===== src/rtl/mac_pkg.sv =====
// Shared Ethernet MAC definitions used by the tx header inserter and the
// rx header stripper.
package mac_pkg;

  localparam int ETH_HDR_LEN   = 14;
  localparam int ETH_MIN_FRAME = 60;
  localparam int ETH_MAX_FRAME = 1514;

  typedef logic [47:0] mac_addr_t;
  typedef logic [15:0] eth_type_t;

  typedef enum logic [2:0] {
    IDLE,
    HDR,
    PLD,
    PAD,
    DROP
  } tx_hdr_state_t;

endpackage


===== src/rtl/mac_tx_header_insert.sv =====
// Builds an Ethernet frame (no FCS) for the MAC transmit path: 14-byte
// header from a descriptor, payload passed straight through, zero padding
// up to the minimum length, and truncation of over-length payloads.
module mac_tx_header_insert
  import mac_pkg::*;
#(
  parameter mac_addr_t LOCAL_MAC = 48'h00_0A_35_00_00_01,
  parameter int        MIN_FRAME = ETH_MIN_FRAME,
  parameter int        MAX_FRAME = ETH_MAX_FRAME
) (
  input  logic        logic_clk,
  input  logic        logic_rst,
  input  logic [47:0] hdr_dst_mac_in,
  input  logic [15:0] hdr_type_in,
  input  logic        hdr_valid_in,
  output logic        hdr_ready_out,
  input  logic [7:0]  pld_tdata_in,
  input  logic        pld_tvalid_in,
  output logic        pld_tready_out,
  input  logic        pld_tlast_in,
  output logic [7:0]  mac_tdata_out,
  output logic        mac_tvalid_out,
  input  logic        mac_tready_in,
  output logic        mac_tlast_out,
  output logic        trunc_pulse_out
);

  localparam logic [10:0] HDR_LAST = 11'(ETH_HDR_LEN - 1);
  localparam logic [10:0] MIN_LAST = 11'(MIN_FRAME - 1);
  localparam logic [10:0] MAX_LAST = 11'(MAX_FRAME - 1);

  tx_hdr_state_t state;
  logic [10:0]   byte_cnt;
  mac_addr_t     dst_q;
  eth_type_t     type_q;
  logic [7:0]    data_q;
  logic          valid_q;
  logic          last_q;
  logic          trunc_q;

  // 14-way header byte select: dst, source (LOCAL_MAC), EtherType, MSB first.
  function automatic logic [7:0] hdr_byte(input mac_addr_t dst, input eth_type_t typ,
                                          input logic [3:0] idx);
    logic [7:0] b;
    b = 8'h00;
    case (idx)
      4'd0:    b = dst[47:40];
      4'd1:    b = dst[39:32];
      4'd2:    b = dst[31:24];
      4'd3:    b = dst[23:16];
      4'd4:    b = dst[15:8];
      4'd5:    b = dst[7:0];
      4'd6:    b = LOCAL_MAC[47:40];
      4'd7:    b = LOCAL_MAC[39:32];
      4'd8:    b = LOCAL_MAC[31:24];
      4'd9:    b = LOCAL_MAC[23:16];
      4'd10:   b = LOCAL_MAC[15:8];
      4'd11:   b = LOCAL_MAC[7:0];
      4'd12:   b = typ[15:8];
      4'd13:   b = typ[7:0];
      default: b = 8'h00;
    endcase
    return b;
  endfunction

  // Output steering: registered header/pad bytes, or live payload in PLD.
  // Reset forces every output quiet even before the reset edge lands.
  always_comb begin
    // NOTE: every output gets a default first so no path leaves it unassigned (no latch).
    hdr_ready_out  = 1'b0;
    pld_tready_out = 1'b0;
    mac_tdata_out  = data_q;
    mac_tvalid_out = valid_q;
    mac_tlast_out  = last_q;
    if (logic_rst) begin
      mac_tdata_out  = 8'h00;
      mac_tvalid_out = 1'b0;
      mac_tlast_out  = 1'b0;
    end else begin
      case (state)
        IDLE: hdr_ready_out = 1'b1;
        PLD: begin
          mac_tdata_out  = pld_tdata_in;
          mac_tvalid_out = pld_tvalid_in;
          pld_tready_out = mac_tready_in;
          mac_tlast_out  = pld_tvalid_in &&
                           (pld_tlast_in ? (byte_cnt >= MIN_LAST) : (byte_cnt == MAX_LAST));
        end
        DROP: pld_tready_out = 1'b1;
        default: ;
      endcase
    end
  end

  assign trunc_pulse_out = trunc_q && !logic_rst;

  // Frame sequencer: descriptor latch, header walk, payload count, pad, drop.
  always_ff @(posedge logic_clk) begin
    if (logic_rst) begin
      // NOTE: only control and the small header latch are reset; no storage array exists here.
      state    <= IDLE;
      byte_cnt <= 11'd0;
      dst_q    <= '0;
      type_q   <= '0;
      data_q   <= 8'h00;
      valid_q  <= 1'b0;
      last_q   <= 1'b0;
      trunc_q  <= 1'b0;
    end else begin
      // NOTE: non-blocking assignments so every register samples pre-edge values.
      trunc_q <= 1'b0;
      case (state)
        IDLE: begin
          if (hdr_valid_in) begin
            dst_q    <= hdr_dst_mac_in;
            type_q   <= hdr_type_in;
            byte_cnt <= 11'd0;
            data_q   <= hdr_byte(hdr_dst_mac_in, hdr_type_in, 4'd0);
            valid_q  <= 1'b1;
            last_q   <= 1'b0;
            state    <= HDR;
          end
        end
        HDR: begin
          if (mac_tready_in) begin
            byte_cnt <= byte_cnt + 11'd1;
            if (byte_cnt == HDR_LAST) begin
              valid_q <= 1'b0;
              data_q  <= 8'h00;
              state   <= PLD;
            end else begin
              data_q <= hdr_byte(dst_q, type_q, byte_cnt[3:0] + 4'd1);
            end
          end
        end
        PLD: begin
          if (pld_tvalid_in && mac_tready_in) begin
            byte_cnt <= byte_cnt + 11'd1;
            if (pld_tlast_in) begin
              if (byte_cnt >= MIN_LAST) begin
                state <= IDLE;
              end else begin
                data_q  <= 8'h00;
                valid_q <= 1'b1;
                last_q  <= (byte_cnt + 11'd1 == MIN_LAST);
                state   <= PAD;
              end
            end else if (byte_cnt == MAX_LAST) begin
              trunc_q <= 1'b1;
              state   <= DROP;
            end
          end
        end
        PAD: begin
          if (mac_tready_in) begin
            byte_cnt <= byte_cnt + 11'd1;
            if (last_q) begin
              valid_q <= 1'b0;
              last_q  <= 1'b0;
              state   <= IDLE;
            end else begin
              last_q <= (byte_cnt + 11'd1 == MIN_LAST);
            end
          end
        end
        DROP: begin
          if (pld_tvalid_in && pld_tlast_in) state <= IDLE;
        end
        default: state <= IDLE;
      endcase
    end
  end

endmodule


===== config.mk =====
export PLATFORM = asap7
export DESIGN_NAME = mac_tx_header_insert
export DESIGN_NICKNAME = d
export VERILOG_FILES = /design/src/rtl/mac_pkg.sv /design/src/rtl/mac_tx_header_insert.sv
export SDC_FILE = /design/constraint.sdc
export NUM_CORES = 1
export LEC_CHECK = 0
export BUFFER_PORTS_ARGS = -buffer_cell BUFx2_ASAP7_75t_R
export CAP_MARGIN = 20
export CORE_UTILIZATION = 52
export CORNER = WC
export DETAILED_ROUTE_END_ITERATION = 10
export PLACE_DENSITY = 0.82
export SETUP_SLACK_MARGIN = 50.0
export SLEW_MARGIN = 10
export SYNTH_ARGS = -nofsm -noshare
export SYNTH_HDL_FRONTEND = slang
export SYNTH_SLANG_ARGS = --single-unit

===== constraint.sdc =====
# times in ps, capacitances in fF
create_clock -name logic_clk -period 480 [get_ports logic_clk]
set_input_delay 72 -clock logic_clk [delete_from_list [all_inputs] [get_ports logic_clk]]
set_output_delay 72 -clock logic_clk [all_outputs]
set_load 5 [all_outputs]

===== asap7_excerpts/config.mk =====
# From asap7/config.mk (excerpt)
# A value set with ?= is a default, which the design's own settings replace.
export DONT_USE_CELLS          = *x1p*_ASAP7* *xp*_ASAP7*
export DONT_USE_CELLS          += SDF* ICG*
export IO_PLACER_H             ?= M4
export IO_PLACER_V             ?= M5
export PLACE_DENSITY ?= 0.60
export MIN_ROUTING_LAYER       ?= M2
export MIN_CLK_ROUTING_LAYER   ?= M4
export MAX_ROUTING_LAYER       ?= M7

===== asap7_excerpts/tech.lef =====
# From asap7/lef/asap7_tech_1x_201209.lef (excerpt)
LAYER M2
  TYPE ROUTING ;
  DIRECTION HORIZONTAL ;
  WIDTH 0.018 ;
  PITCH 0.045 0.036 ;
END M2
LAYER M3
  TYPE ROUTING ;
  DIRECTION VERTICAL ;
  PITCH 0.036 ;
  WIDTH 0.018 ;
END M3
LAYER M4
  TYPE ROUTING ;
  DIRECTION HORIZONTAL ;
  PITCH 0.048 ;
  WIDTH 0.024 ;
END M4
LAYER M5
  TYPE ROUTING ;
  DIRECTION VERTICAL ;
  PITCH 0.048 ;
  WIDTH 0.024 ;
END M5
LAYER M6
  TYPE ROUTING ;
  DIRECTION HORIZONTAL ;
  PITCH 0.064 ;
  WIDTH 0.032 ;
END M6
LAYER M7
  TYPE ROUTING ;
  DIRECTION VERTICAL ;
  PITCH 0.064 ;
  WIDTH 0.032 ;
  TYPE ROUTING ;
  DIRECTION VERTICAL ;
END M7
# From asap7/lef/asap7sc7p5t_28_R_1x_220121a.lef (excerpt)
SITE asap7sc7p5t
  CLASS CORE ;
  SIZE 0.054 BY 0.270 ;
END asap7sc7p5t

===== asap7_excerpts/setRC.tcl =====
# From asap7/setRC.tcl (excerpt)
# Resistance in kohm and capacitance in fF, per um of wire. Final timing uses extracted values instead.
set_layer_rc -layer M2 -resistance 4.62311E-02 -capacitance 1.84542E-01
set_layer_rc -layer M3 -resistance 3.63251E-02 -capacitance 1.53955E-01
set_layer_rc -layer M4 -resistance 2.03083E-02 -capacitance 1.89434E-01
set_layer_rc -layer M5 -resistance 1.93005E-02 -capacitance 1.71593E-01
set_layer_rc -layer M6 -resistance 1.18619E-02 -capacitance 1.76146E-01
set_layer_rc -layer M7 -resistance 1.25311E-02 -capacitance 1.47030E-01
set_wire_rc -signal -resistance 3.23151E-02 -capacitance 1.73323E-01
set_wire_rc -clock -resistance 5.13971E-02 -capacitance 1.44549E-01

===== asap7_excerpts/cells.lib =====
/* Parts of the Liberty data used for synthesis and timing (excerpt, values as in the source). It
   holds, for a selection of cell families, the type with the most instances after synthesis of the
   first run. It also covers part of the worst setup path after layout of the first run. Some of
   that path's arcs have their delay table, with only the index points near the path's slews and
   loads. Units and nominal conditions, the same in each file, are given once. Everything else is
   left out. */
/* asap7/lib/NLDM/asap7sc7p5t_AO_RVT_SS_nldm_211120.lib.gz */
library (asap7sc7p5t_AO_RVT_SS_nldm_211120) {
  delay_model : table_lookup;
  capacitive_load_unit (1,ff);
  leakage_power_unit : "1pW";
  time_unit : "1ps";
  voltage_unit : "1V";
  nom_temperature : 100;
  nom_voltage : 0.63;
  operating_conditions (PVT_0P63V_100C) {
    process : 1;
    temperature : 100;
    voltage : 0.63;
  }
  cell (AO21x1_ASAP7_75t_R) {
    area : 0.08748;
    leakage_power () {
      value : 1595.57;
    }
    pin (Y) {
      direction : output;
      function : "(A1 * A2) + (B)";
    }
    pin (A1) {
      direction : input;
      capacitance : 0.514506;
    }
    pin (A2) {
      direction : input;
      capacitance : 0.528252;
    }
    pin (B) {
      direction : input;
      capacitance : 0.529141;
    }
  }
}
/* asap7/lib/NLDM/asap7sc7p5t_INVBUF_RVT_SS_nldm_220122.lib.gz */
library (asap7sc7p5t_INVBUF_RVT_SS_nldm_211120) {
  lu_table_template (delay_template_7x7_x1) {
    variable_1 : input_net_transition;
    variable_2 : total_output_net_capacitance;
  }
  cell (BUFx2_ASAP7_75t_R) {
    area : 0.0729;
    leakage_power () {
      value : 1885.9;
    }
    pin (Y) {
      direction : output;
      function : "A";
    }
    pin (A) {
      direction : input;
      capacitance : 0.5065;
    }
  }
  cell (INVx4_ASAP7_75t_R) {
    area : 0.08748;
    pin (Y) {
      direction : output;
      function : "!A";
      timing () {
        related_pin : "A";
        timing_sense : negative_unate;
        timing_type : combinational;
        cell_rise (delay_template_7x7_x1) {
          index_1 ("40, 80");
          index_2 ("2.88, 5.76");
          values ( \
            "19.2144, 26.0585", \
            "25.3503, 34.9555" \
          );
        }
      }
    }
    pin (A) {
      direction : input;
      capacitance : 2.17094;
    }
  }
}
/* asap7/lib/NLDM/asap7sc7p5t_OA_RVT_SS_nldm_211120.lib.gz */
library (asap7sc7p5t_OA_RVT_SS_nldm_211120) {
  cell (OA211x2_ASAP7_75t_R) {
    area : 0.11664;
    leakage_power () {
      value : 2244.72;
    }
    pin (Y) {
      direction : output;
      function : "(A1 * B * C) + (A2 * B * C)";
    }
    pin (A1) {
      direction : input;
      capacitance : 0.452518;
    }
    pin (A2) {
      direction : input;
      capacitance : 0.481403;
    }
    pin (B) {
      direction : input;
      capacitance : 0.364942;
    }
    pin (C) {
      direction : input;
      capacitance : 0.375156;
    }
  }
}
/* asap7/lib/NLDM/asap7sc7p5t_SEQ_RVT_SS_nldm_220123.lib */
library (asap7sc7p5t_SEQ_RVT_SS_nldm_220123) {
  lu_table_template (delay_template_7x7) {
    variable_1 : input_net_transition;
    variable_2 : total_output_net_capacitance;
  }
  cell (DFFHQNx1_ASAP7_75t_R) {
    area : 0.2916;
    leakage_power () {
      value : 3148.24;
    }
    pin (QN) {
      direction : output;
      function : "IQN";
      timing () {
        related_pin : "CLK";
        timing_sense : non_unate;
        timing_type : rising_edge;
        cell_fall (delay_template_7x7) {
          index_1 ("20, 40");
          index_2 ("1.44, 2.88, 5.76, 11.52");
          values ( \
            "82.6789, 95.7604, 114.813, 145.952", \
            "89.5065, 102.591, 121.647, 152.842" \
          );
        }
      }
    }
    pin (CLK) {
      direction : input;
      capacitance : 0.446638;
    }
    pin (D) {
      direction : input;
      capacitance : 0.524726;
    }
    ff (IQN,IQNN) {
      clocked_on : "CLK";
      next_state : "!D";
    }
  }
}
/* asap7/lib/NLDM/asap7sc7p5t_SIMPLE_RVT_SS_nldm_211120.lib.gz */
library (asap7sc7p5t_SIMPLE_RVT_SS_nldm_211120) {
  lu_table_template (delay_template_7x7_x1) {
    variable_1 : input_net_transition;
    variable_2 : total_output_net_capacitance;
  }
  cell (AND4x1_ASAP7_75t_R) {
    area : 0.10206;
    pin (Y) {
      direction : output;
      function : "(A * B * C * D)";
      timing () {
        related_pin : "C";
        timing_sense : positive_unate;
        timing_type : combinational;
        cell_rise (delay_template_7x7_x1) {
          index_1 ("20, 40");
          index_2 ("0.72, 1.44, 2.88");
          values ( \
            "45.9436, 52.4657, 63.4462", \
            "49.8562, 56.3401, 67.2773" \
          );
        }
      }
    }
    pin (A) {
      direction : input;
      capacitance : 0.553061;
    }
    pin (B) {
      direction : input;
      capacitance : 0.510941;
    }
    pin (C) {
      direction : input;
      capacitance : 0.507309;
    }
    pin (D) {
      direction : input;
      capacitance : 0.526481;
    }
  }
  cell (NAND2x1_ASAP7_75t_R) {
    area : 0.08748;
    leakage_power () {
      value : 1019.9;
    }
    pin (Y) {
      direction : output;
      function : "(!A) + (!B)";
    }
    pin (A) {
      direction : input;
      capacitance : 0.924899;
    }
    pin (B) {
      direction : input;
      capacitance : 0.924444;
    }
  }
  cell (NOR2x1_ASAP7_75t_R) {
    area : 0.08748;
    pin (Y) {
      direction : output;
      function : "(!A * !B)";
      timing () {
        related_pin : "A";
        timing_sense : negative_unate;
        timing_type : combinational;
        cell_fall (delay_template_7x7_x1) {
          index_1 ("20, 40, 80");
          index_2 ("0.72, 1.44, 2.88");
          values ( \
            "17.4058, 21.118, 28.2535", \
            "23.6587, 28.3449, 35.9602", \
            "32.5823, 38.8807, 49.1963" \
          );
        }
      }
    }
    pin (A) {
      direction : input;
      capacitance : 0.940205;
    }
    pin (B) {
      direction : input;
      capacitance : 0.955654;
    }
  }
}

Use of the excerpt's cells after synthesis of the first run:

Instances and area
* BUFx2: number 117, area 8.529 µm²
* NAND2x1: number 91, area 7.961 µm²
* DFFHQNx1: number 89, area 25.952 µm²
* OA211x2: number 88, area 10.264 µm²
* AO21x1: number 35, area 3.062 µm²
* NOR2x1: number 12, area 1.050 µm²
* AND4x1: number 9, area 0.919 µm²
* types not in the excerpt (28): number 170, area 17.423 µm²
* all cells: number 611, area 75.160 µm²

Slew, load and delay along the final worst setup path of the first run:

Extracted parasitics: loads include the wires, and delays are computed at the effective capacitance, not at the whole load.

* path type: flip-flop to output port
* launch clock arrival: 93.7 ps

Arc by arc
* DFFHQNx1: arc CLK -> QN, edges rise -> fall, wire delay to the input 0.0 ps, input transition 38.9 ps, fanout 2, load 3.39 fF, cell delay 105.5 ps, arrival at the output 199.2 ps
* INVx4: arc A -> Y, edges fall -> rise, wire delay to the input 0.2 ps, input transition 60.7 ps, fanout 2, load 1.22 fF, cell delay 17.6 ps, arrival at the output 217.0 ps
* AND4x1: arc C -> Y, edges rise -> rise, wire delay to the input 0.1 ps, input transition 20.8 ps, fanout 2, load 1.97 fF, cell delay 56.5 ps, arrival at the output 273.6 ps
* AND5x2: arc E -> Y, edges rise -> rise, wire delay to the input 0.2 ps, input transition 41.8 ps, fanout 2, load 1.62 fF, cell delay 66.6 ps, arrival at the output 340.5 ps
* NOR2x1: arc A -> Y, edges rise -> fall, wire delay to the input 0.1 ps, input transition 27.8 ps, fanout 1, load 0.77 fF, cell delay 20.1 ps, arrival at the output 360.7 ps
* OR4x1: arc A -> Y, edges fall -> fall, wire delay to the input 0.1 ps, input transition 18.8 ps, fanout 1, load 1.71 fF, cell delay 60.2 ps, arrival at the output 421.0 ps
* AOI21x1: arc A1 -> Y, edges fall -> rise, wire delay to the input 0.3 ps, input transition 33.2 ps, fanout 1, load 0.76 fF, cell delay 20.6 ps, arrival at the output 441.9 ps
* BUFx3: arc A -> Y, edges rise -> rise, wire delay to the input 0.1 ps, input transition 41.0 ps, fanout 1, load 5.17 fF, cell delay 43.0 ps, arrival at the output 485.0 ps

* arrival: 485.4 ps
* data required time: 408.0 ps
* setup slack: -77.4 ps

==> results.yml, run 1 <==
clock_network:
  hold_buffers: 0
  path_clk_slew_ps: 39
  cts_inserted_buffers: 9
  insertion_delay_ps: 97
  clock-root-buffer: "BUFx4"
  htreeDepth: 3
  cts_tree: "built"
  cts_buffer_depth: 2
  clock-sinks: 89
setup_path:
  reg2reg_to: "last_q"
  cp_max_fo: 2
  rr_startpoint: "byte_cnt[0]"
  worstPathRequired_ps: 408
  path_cells: "INVx4 -> AND4x1 -> AND5x2 -> NOR2x1 -> OR4x1 -> AOI21x1 -> BUFx3"
  slowest_stage: "DFFHQNx1"
  startpoint: "byte_cnt[0]"
  reg2reg_depth: 8
  critPathKind: "reg -> out"
  max_stage_delay_ps: 105
  critPathCaptureType: "output pin"
  start_kind: "flop"
  r2r_slack_ps: -3
  arrival_ps: 485
power:
  p_leak_nw: 1100
  p_int_uw: 503
  sw_frac_of_total_pct: 34.6
  p_comb_share_pct: 48.9
  switching_power_uw: 267
  power_per_cell_area_nw_per_um2: 8990
  ir_drop_uv: 2750
  power.share.clock_pct: 14.8
  seq_power_share_pct: 36.3
route:
  detail_route.wirelength_mm: 1.61
  dr.first_iter.drc_count: 203
  vias: 5671
  highest_layer: "M5"
  ant_nets: 0
  drt-pass1-iter-count: 4
  m3_length_um: 772
  wl_per_cell_um: 2.15
  wirelength_m2_um: 605
  via_per_inst: 7.57
  route.m4.wl_um: 188
  drc: 0
synth:
  synthCells: 611
  yosysSeqAreaShare_pct: 34.5
  synth_nets: 689
  syn_avg_cell_area_sq_um: 0.123
  syn_area_sq_um: 75.2
  synth_seq_cells: 89
  ys_top_cells_by_area: "DFFHQNx1, OA211x2, BUFx2"
  synth_top_area_share_pct: 34.5
  synth_top_cell_by_area: "DFFHQNx1"
  yosys_warnings: 1
  yosysUniqueCellTypes: 35
global_routing:
  grt_pass1_vias: 5246
  grt_pass1_wl_mm: 2.51
  grt_max_degree: 70
  grt-ovfl-total: 0
  globalRouteTotalUtil_pct: 9.94
place:
  placedInstanceArea_sq_um: 78.2
  port-buffer-count: 90
  place_congestion: 0.602
  hpwl_mm: 1.15
worst_hold_path:
  hp-class: "in -> reg"
  whs_path_depth: 2
  min_to: "data_q[7]"
  hp-start: "logic_rst"
sta:
  hold_viol: 0
  hold_ws_ps: 7.67
  relSlewSlack_pct: 54.2
  finClkSkew_ps: 8.71
  slew_viol_final: 0
  fmax_mhz: 1790
  finalCritPeriodShare_pct: 116
  tightestPinTransition_ps: 147
  finalSetupViolations: 4
  period_needed_ps: 557
  rsz0062_at_grt: "true"
  tns_ps: -81.4
  setup_ws_ps: -77.4
layout:
  nFillCells: 674
  layout_common_cells: "BUFx2, DFFHQNx1, OA211x2"
  final_common_cell: "BUFx2"
  diodes: 0
  nets: 734
  regArea_sq_um: 26.0
  multi_input_area_sq_um: 40.0
  area_delta_synth_final_pct: 14.2
  drive_gt1_share_pct: 48.7
  fin_area_sq_um: 85.8
floorplanning:
  dieWidth_um: 14.0
  dieArea_sq_um: 197
  start_util_pct: 52.8
  core_area_sq_um: 142
  die_y_um: 14.0
  ios: 91
  std_cell_rows: 44
outcome:
  violations: "setup timing"
  status: "finished with violations"
job:
  cap_viol_max_count: 0
metrics by stage:
stage	cells	util, %	setup slack (ps)	total power [mW]
floorplan	611	-	6.54	0.598
global placement	700	54.9	23.8	0.597
detailed placement	700	54.9	18.6	0.601
CTS	741	59.5	-73.3	0.754
global route	749	60.3	-90.5	0.794
finish	749	60.3	-77.4	0.771
timing repair:
item | 4_1_cts | 5_1_grt
setup endpoints to repair | 92 | 96
pin swaps | 17 | 17
setup buffers | 22 | 7
resized for setup | 92 | 11
gates cloned | 3 | 1
registers in the layout (all words and copies together) (netlist names):
register	cells
byte_cnt	11
state	3
data_q	8
valid_q	1
last_q	1
trunc_q	1
type_q	16
dst_q	48
final cells by class:
type | instances | area share, %
sequential | 89 | 30.2
multi-input combinational | 376 | 46.6
timing repair buffer | 158 | 16.6
inverter | 22 | 1.27
tap | 88 | 2.99
clock buffer | 16 | 2.29
worst max-delay path by stage:
stage	endpoint	slack (ps)	cells after the start
detailed placement	last_q	19	7
CTS	mac_tlast_out	-73	7
finish	mac_tlast_out	-77	7
floorplan	mac_tlast_out	7	7
global route	mac_tlast_out	-90	7
global placement	data_q[0]	24	8
power groups by stage:
stage          registers (mW)  logic [mW]  clock network [mW]
3_3_place_gp            0.288       0.309                   0
2_1_floorplan           0.280       0.318                   0
6_report                0.280       0.378               0.114
3_5_place_dp            0.288       0.313                   0
4_1_cts                 0.280       0.361               0.113
5_1_grt                 0.282       0.393               0.119
worst max-delay path, delay by kind of cell, from the launching register on:
family	cells	cell delay (ps)
AOI/OAI and AO/OA	1	21
buffers and inverters	2	61
DFF	1	105
and+or+nand+nor	4	204
per-layer routing:
layer / vias to the layer above / track usage, %
M5: 0 / 2.84
M7: - / 0
M1: 2187 / -
M2: 3027 / 23.6
M6: 0 / 0
M4: 51 / 2.89
M3: 406 / 19.1
synthesized netlist by cell type:
cell type	count
OA222x2	1
OA21x2	8
AND5x1	2
OR4x1	8
OA221x2	1
AND2x2	14
OA22x2	8
BUFx2	117
DFFHQNx1	89
BUFx3	4
OR2x2	12
OAI22x1	5
AO21x1	35
INVx2	1
AND4x1	9
NAND2x1	91
BUFx6f	2
BUFx4f	1
AOI211x1	4
AOI21x1	14
AOI221x1	4
AO22x1	2
AO32x1	3
OR3x1	29
NOR2x1	12
NOR3x1	2
NAND2x2	1
INVx1	21
OAI21x1	5
OR5x1	3
AOI22x1	1
AO221x1	2
AND3x1	11
OA211x2	88
OA33x2	1
logic make-up (layout without fill, tap and decap cells):
| logic type | after synthesis | in the layout | share of synthesized area, % |
|---|---|---|---|
| buffers and inverters | 146 | 196 | 13.7 |
| and+or+nand+nor | 194 | 194 | 23.4 |
| DFF | 89 | 89 | 34.5 |
| AOI/OAI and AO/OA | 182 | 182 | 28.4 |
No activity file was read; power rests on OpenSTA's default activity.
==> run 2, diff against run 1 <==
- ABC_AREA: unset -> 1
- CORE_UTILIZATION: 52 -> 53
- PLACE_DENSITY: 0.82 -> 0.83
==> run 2 against run 1 <==
Net effect: the flow still finishes with violations (setup timing); total power rose by 17%; core utilization grew 3.2 points; sequential power is 11% higher; sequential share of layout area is 1.9 points lower; combinational power rose by 28%; clock power down 4%; first-iteration DRC count is 37% lower; worst setup slack improved by 60 ps; worst hold slack better by 13 ps; critical path type unchanged; largest cell class unchanged; highest routed layer unchanged.
==> results.yml, run 2 <==
outcome:
  status: "finished with violations"
  violations: "setup timing"
layout:
  top_register: "dst_q"
  largestRegisters: "dst_q x48, type_q x16, byte_cnt x11"
  diodes: 0
  nFillCells: 679
  final_cells: 824
  nets: 809
  largest_register_ffs: 48
  drive_gt1_share_pct: 46.2
  final_common_cell: "BUFx2"
  area_delta_synth_final_pct: 16.2
  layout_common_cells: "BUFx2, NAND2x1, DFFHQNx1"
setup_path:
  critPathCaptureType: "output pin"
  rr_startpoint: "state[1]"
  critPathKind: "reg -> out"
  r2r_slack_ps: 21
  cp_common_cell: "AND3x1"
  crit_family: "simple AND/OR/NAND/NOR gates"
  max_stage_delay_ps: 89
  cp_max_fo: 4
  reg2reg_to: "data_q[3]"
  path_cells: "INVx1 -> AND3x1 -> NAND2x1 -> OAI21x1 -> AND3x1 -> OA21x2 -> BUFx6f"
  start_kind: "flop"
  reg2reg_depth: 10
  worst-path-buf-inv: 2
  arrival_ps: 426
  slowest_stage: "DFFHQNx1"
  worstPathRequired_ps: 408
power:
  power_uw: 905
  p_leak_nw: 1150
  power_per_cell_area_nw_per_um2: 9880
  ir_drop_uv: 2630
route:
  detail_route.wirelength_mm: 1.69
  drt-pass1-iter-count: 4
  vias: 5721
  via_per_inst: 6.94
  wl_per_cell_um: 2.04
  dr.first_iter.drc_count: 128
  ant_nets: 0
  drc: 0
synth:
  yosysUniqueCellTypes: 33
  post-synth-top-count-cell: "NAND2x1"
  synth_top_area_share_pct: 32.9
  synth_compound_area_share_pct: 26.7
  synth_nets: 733
  synthSimpleGateAreaFrac_pct: 25.9
  async_flop_share_pct: 0
  syn_avg_cell_area_sq_um: 0.120
  synth_fa_ha_area_share_pct: 0
  yosysSeqAreaShare_pct: 32.9
  synthFlopType: "DFFHQNx1"
  synth_comb_area_leader: "compound AO/OA/AOI/OAI gates"
  yosys_warnings: 1
  synthCells: 655
  ys_top_cells_by_area: "DFFHQNx1, NAND2x1, OA211x2"
  synth_top_cell_by_area: "DFFHQNx1"
  synth_seq_cells: 89
  syn_area_sq_um: 78.8
  synth-xor-area-share_pct: 0.407
  synthTopCellsByCount: "NAND2x1, DFFHQNx1, BUFx2"
sta:
  finClkSkew_ps: 6.53
  period_needed_ps: 498
  tns_ps: -17.9
  hold_viol: 0
  finalCritPeriodShare_pct: 104
  fmax_mhz: 2010
  relSlewSlack_pct: 57.4
  finalSetupViolations: 1
  rsz0062_at_grt: "true"
  tightestPinTransition_ps: 136
  setup_ws_ps: -17.9
  slew_viol_final: 0
clock_network:
  cts_buffer_depth: 2
  path_clk_slew_ps: 41
  clock-root-buffer: "BUFx4"
  clock-sinks: 89
  cts_tree: "built"
  insertion_delay_ps: 96
  cts_inserted_buffers: 9
  htreeDepth: 3
floorplanning:
  start_util_pct: 54.6
  dieWidth_um: 14.2
  std_cell_rows: 44
  dieArea_sq_um: 201
  ios: 91
  core_area_sq_um: 144
  die_y_um: 14.2
place:
  place_congestion: 0.605
  hpwl_mm: 1.18
  place_inst: 755
  port-buffer-count: 90
worst_hold_path:
  min_to: "dst_q[5]"
  hp-class: "in -> reg"
  hp-start: "hdr_dst_mac_in[5]"
  whs_path_depth: 2
global_routing:
  grt_pass1_vias: 5343
  grt-ovfl-total: 0
  grt_pass1_wl_mm: 2.53
  globalRouteTotalUtil_pct: 9.92
  grt_max_degree: 60
job:
  cap_viol_max_count: 0
-- run 2: changes by cell type after synthesis, sizes merged, moves of 11 or more --
cell	change
AND3	+11
AO21	-25
BUF	-25
INV	+48
NAND2	+13
NOR2	+37
OA21	+16
OA211	-23
OAI21	+27
OR2	-12
OR3	-23
-- run 2: timing repair --
item / CTS / global route
gates cloned: 1 / 2
setup buffers: 28 / 22
resized for setup: 40 / 60
hold buffers: 0 / 0
pin swaps: 6 / 23
endpoints found under the setup margin: 74 / 25
-- run 2: worst max path at each step --
stage                     cells after the start  slack [ps]       endpoint   startpoint
final                                         7         -18  mac_tlast_out  byte_cnt[5]
after global routing                          8         -37  mac_tlast_out  byte_cnt[1]
after CTS                                     7         -12  mac_tlast_out  byte_cnt[0]
after detailed placement                      8          31         last_q  byte_cnt[0]
after global placement                        7          38  mac_tlast_out  byte_cnt[0]
after floorplan                              10          55      data_q[7]     state[1]
-- run 2: kinds of logic after synthesis --
kind of cell    Yosys count
simple gates            218
compound gates          177
buf+inv                 169
flops                    89
xor+xnor                  2
-- run 2: power breakdown --
group          switching, mW  leakage, nW  internal (mW)  total (mW)
logic                  0.258          872          0.225       0.484
clock network         0.0584         32.4         0.0513       0.110
registers             0.0414          247          0.270       0.312
total                  0.358         1150          0.546       0.905
-- run 2: routing by layer --
layer / vias up / GRT usage (%) / wire length (um)
M2: 3059 / 22.6 / 617
M6: 0 / 0 / 0
M5: 0 / 2.68 / 51
M3: 345 / 19.9 / 834
M1: 2269 / - / -
M4: 48 / 2.99 / 183
M7: - / 0 / 0
-- run 2: per-stage QoR --
stage / hold slack (ps) / utilization [%] / cell area [sq um] / worst slack [ps]
2_1_floorplan: 95.4 / - / 78.8 / 55.4
3_3_place_gp: 99.7 / 56.9 / 82.1 / 37.9
4_1_cts: 18.3 / 60.6 / 87.5 / -12.2
6_report: 20.6 / 63.5 / 91.6 / -17.9
3_5_place_dp: 101 / 56.9 / 82.1 / 30.8
5_1_grt: 12.8 / 63.5 / 91.6 / -36.7
-- run 2: final cells by class --
cell class | count | area, sq um | area share [%]
Multi-Input combinational cell | 398 | 43.6 | 47.6
Timing Repair Buffer | 163 | 14.2 | 15.5
Sequential cell | 89 | 26.0 | 28.4
Inverter | 70 | 3.46 | 3.77
Clock buffer | 13 | 1.62 | 1.77
Clock inverter | 3 | 0.248 | 0.271
Tap cell | 88 | 2.57 | 2.80
-- run 2: worst register-to-register path, stage by stage (launching register included) --
cell	delay, ps
DFFHQNx1	97
BUFx3	40
NAND2x2	23
BUFx3	33
OR3x1	55
AND3x4	60
INVx5	25
NOR2x2	32
INVx8	31
NOR2x2	23
AOI21x1	18
==> run 3, diff against run 2 <==
- CORE_UTILIZATION: 53 -> 54
- CTS_BUF_LIST: unset -> BUFx4_ASAP7_75t_R
- PLACE_DENSITY: 0.83 -> 0.84
==> run 3 against run 2 <==
Net effect: the run still ends with setup timing unresolved; wire length fell by 1.0%; clock skew rose by 1.0 ps; sequential power is essentially flat; critical endpoint unchanged; register-to-register slack worse by 14 ps; largest cell class unchanged; first-iteration DRC count decreased by 10%.
==> results.yml, run 3 (same netlist as run 2, synthesis figures left out) <==
floorplanning:
  ios: 91
  dieArea_sq_um: 198
  dieWidth_um: 14.1
  die_y_um: 14.1
  std_cell_rows: 44
  core_area_sq_um: 143
  start_util_pct: 55.1
power:
  ir_drop_uv: 3170
  power_uw: 900
  p_leak_nw: 1150
  power_per_cell_area_nw_per_um2: 9860
sta:
  finalSetupViolations: 1
  tightestPinTransition_ps: 124
  relSlewSlack_pct: 61.2
  rsz0062_at_grt: "true"
  finClkSkew_ps: 7.56
  slew_viol_final: 0
  fmax_mhz: 1970
  period_needed_ps: 507
  setup_ws_ps: -27.5
  finalCritPeriodShare_pct: 106
  hold_viol: 0
route:
  dr.first_iter.drc_count: 115
  drt-pass1-iter-count: 4
  via_per_inst: 6.89
  vias: 5605
  wl_per_cell_um: 2.05
  ant_nets: 0
  drc: 0
  detail_route.wirelength_mm: 1.67
setup_path:
  critPathKind: "reg -> out"
  critPathCaptureType: "output pin"
  arrival_ps: 435
  worstPathRequired_ps: 408
  cp_max_fo: 4
  start_kind: "flop"
  r2r_slack_ps: 6
layout:
  area_delta_synth_final_pct: 15.9
  final_cells: 813
  nets: 800
  final_util_pct: 63.9
  final_common_cell: "BUFx2"
  drive_gt1_share_pct: 46.3
  layout_common_cells: "BUFx2, NAND2x1, DFFHQNx1"
  diodes: 0
  largestRegisters: "dst_q x48, type_q x16, byte_cnt x11"
  largest_register_ffs: 48
  nFillCells: 657
  top_register: "dst_q"
clock_network:
  insertion_delay_ps: 96
  htreeDepth: 3
  cts_buffer_depth: 2
  cts_tree: "built"
  path_clk_slew_ps: 41
  clock-sinks: 89
  clock-root-buffer: "BUFx4"
  hold_buffers: 0
  cts_inserted_buffers: 9
place:
  hpwl_mm: 1.17
  place_congestion: 0.569
  port-buffer-count: 90
  place_inst: 751
global_routing:
  grt_pass1_wl_mm: 2.54
  grt_max_degree: 65
  globalRouteTotalUtil_pct: 10.0
  use_m2_pct: 22.9
  grt_use_m3_pct: 19.8
  grt-ovfl-total: 0
  grt_util_m4_pct: 3.64
  busiest_layer: "M2"
  grt_pass1_vias: 5324
outcome:
  status: "finished with violations"
  violations: "setup timing"
worst_hold_path:
  hp-class: "in -> reg"
job:
  cap_viol_max_count: 0
==> run 3: worst paths after layout <==
kind                       from       endpoint  cells past startpoint
max                 byte_cnt[6]  mac_tlast_out                      7
min          hdr_dst_mac_in[36]      dst_q[36]                      2
max reg2reg            state[0]      data_q[5]                     13
min reg2reg           data_q[0]      data_q[0]                      3
==> run 3: per-stage QoR <==
stage	setup WS [ps]	hold WS, ps	area, sq um	setup TNS (ps)
final	-27.5	20.7	91.4	-27.5
after global routing	-42.3	13.1	91.4	-121
after CTS	-25.4	18.9	88.0	-25.4
after detailed placement	15.8	101	81.7	0
after global placement	25.6	100	81.7	0
after floorplan	55.4	95.4	78.8	0
==> run 3: timing repair <==
item / in CTS / in global routing
hold endpoints to repair: 0 / 0
pin swaps: 11 / 24
setup buffers: 30 / 15
resized for setup: 75 / 46
setup endpoints to repair: 80 / 29
gates cloned: 2 / 1
==> run 3: cell type report <==
cell class	count	area [sq um]	area share (%)
timing repair buffer	154	13.9	15.2
multi-input combinational	398	44.1	48.3
clock buffer	10	1.02	1.12
clock inverter	4	0.277	0.303
sequential	89	26.0	28.5
inverter	70	3.48	3.81
tap	88	2.57	2.81
==> run 3: per-layer routing <==
| metal | vias to the layer above | wire length, um |
|---|---|---|
| M2 | 2986 | 603 |
| M3 | 319 | 830 |
| M7 | - | 0 |
| M6 | 0 | 0 |
| M4 | 49 | 180 |
| M5 | 2 | 54 |
| M1 | 2249 | - |
==> run 3: critical path, stage by stage, from the launching register on <==
cell	delay, ps
DFFHQNx1	104
INVx1	34
AND3x1	54
NAND2x1	24
OAI21x1	23
AND3x1	38
OA21x2	33
BUFx6f	29
==> run 3: report_power, final <==
group	switching (mW)	total [mW]	leakage, nW	internal, mW
logic	0.265	0.501	878	0.236
clock network	0.0558	0.0875	20.4	0.0317
registers	0.0410	0.311	247	0.270
total	0.361	0.900	1150	0.538
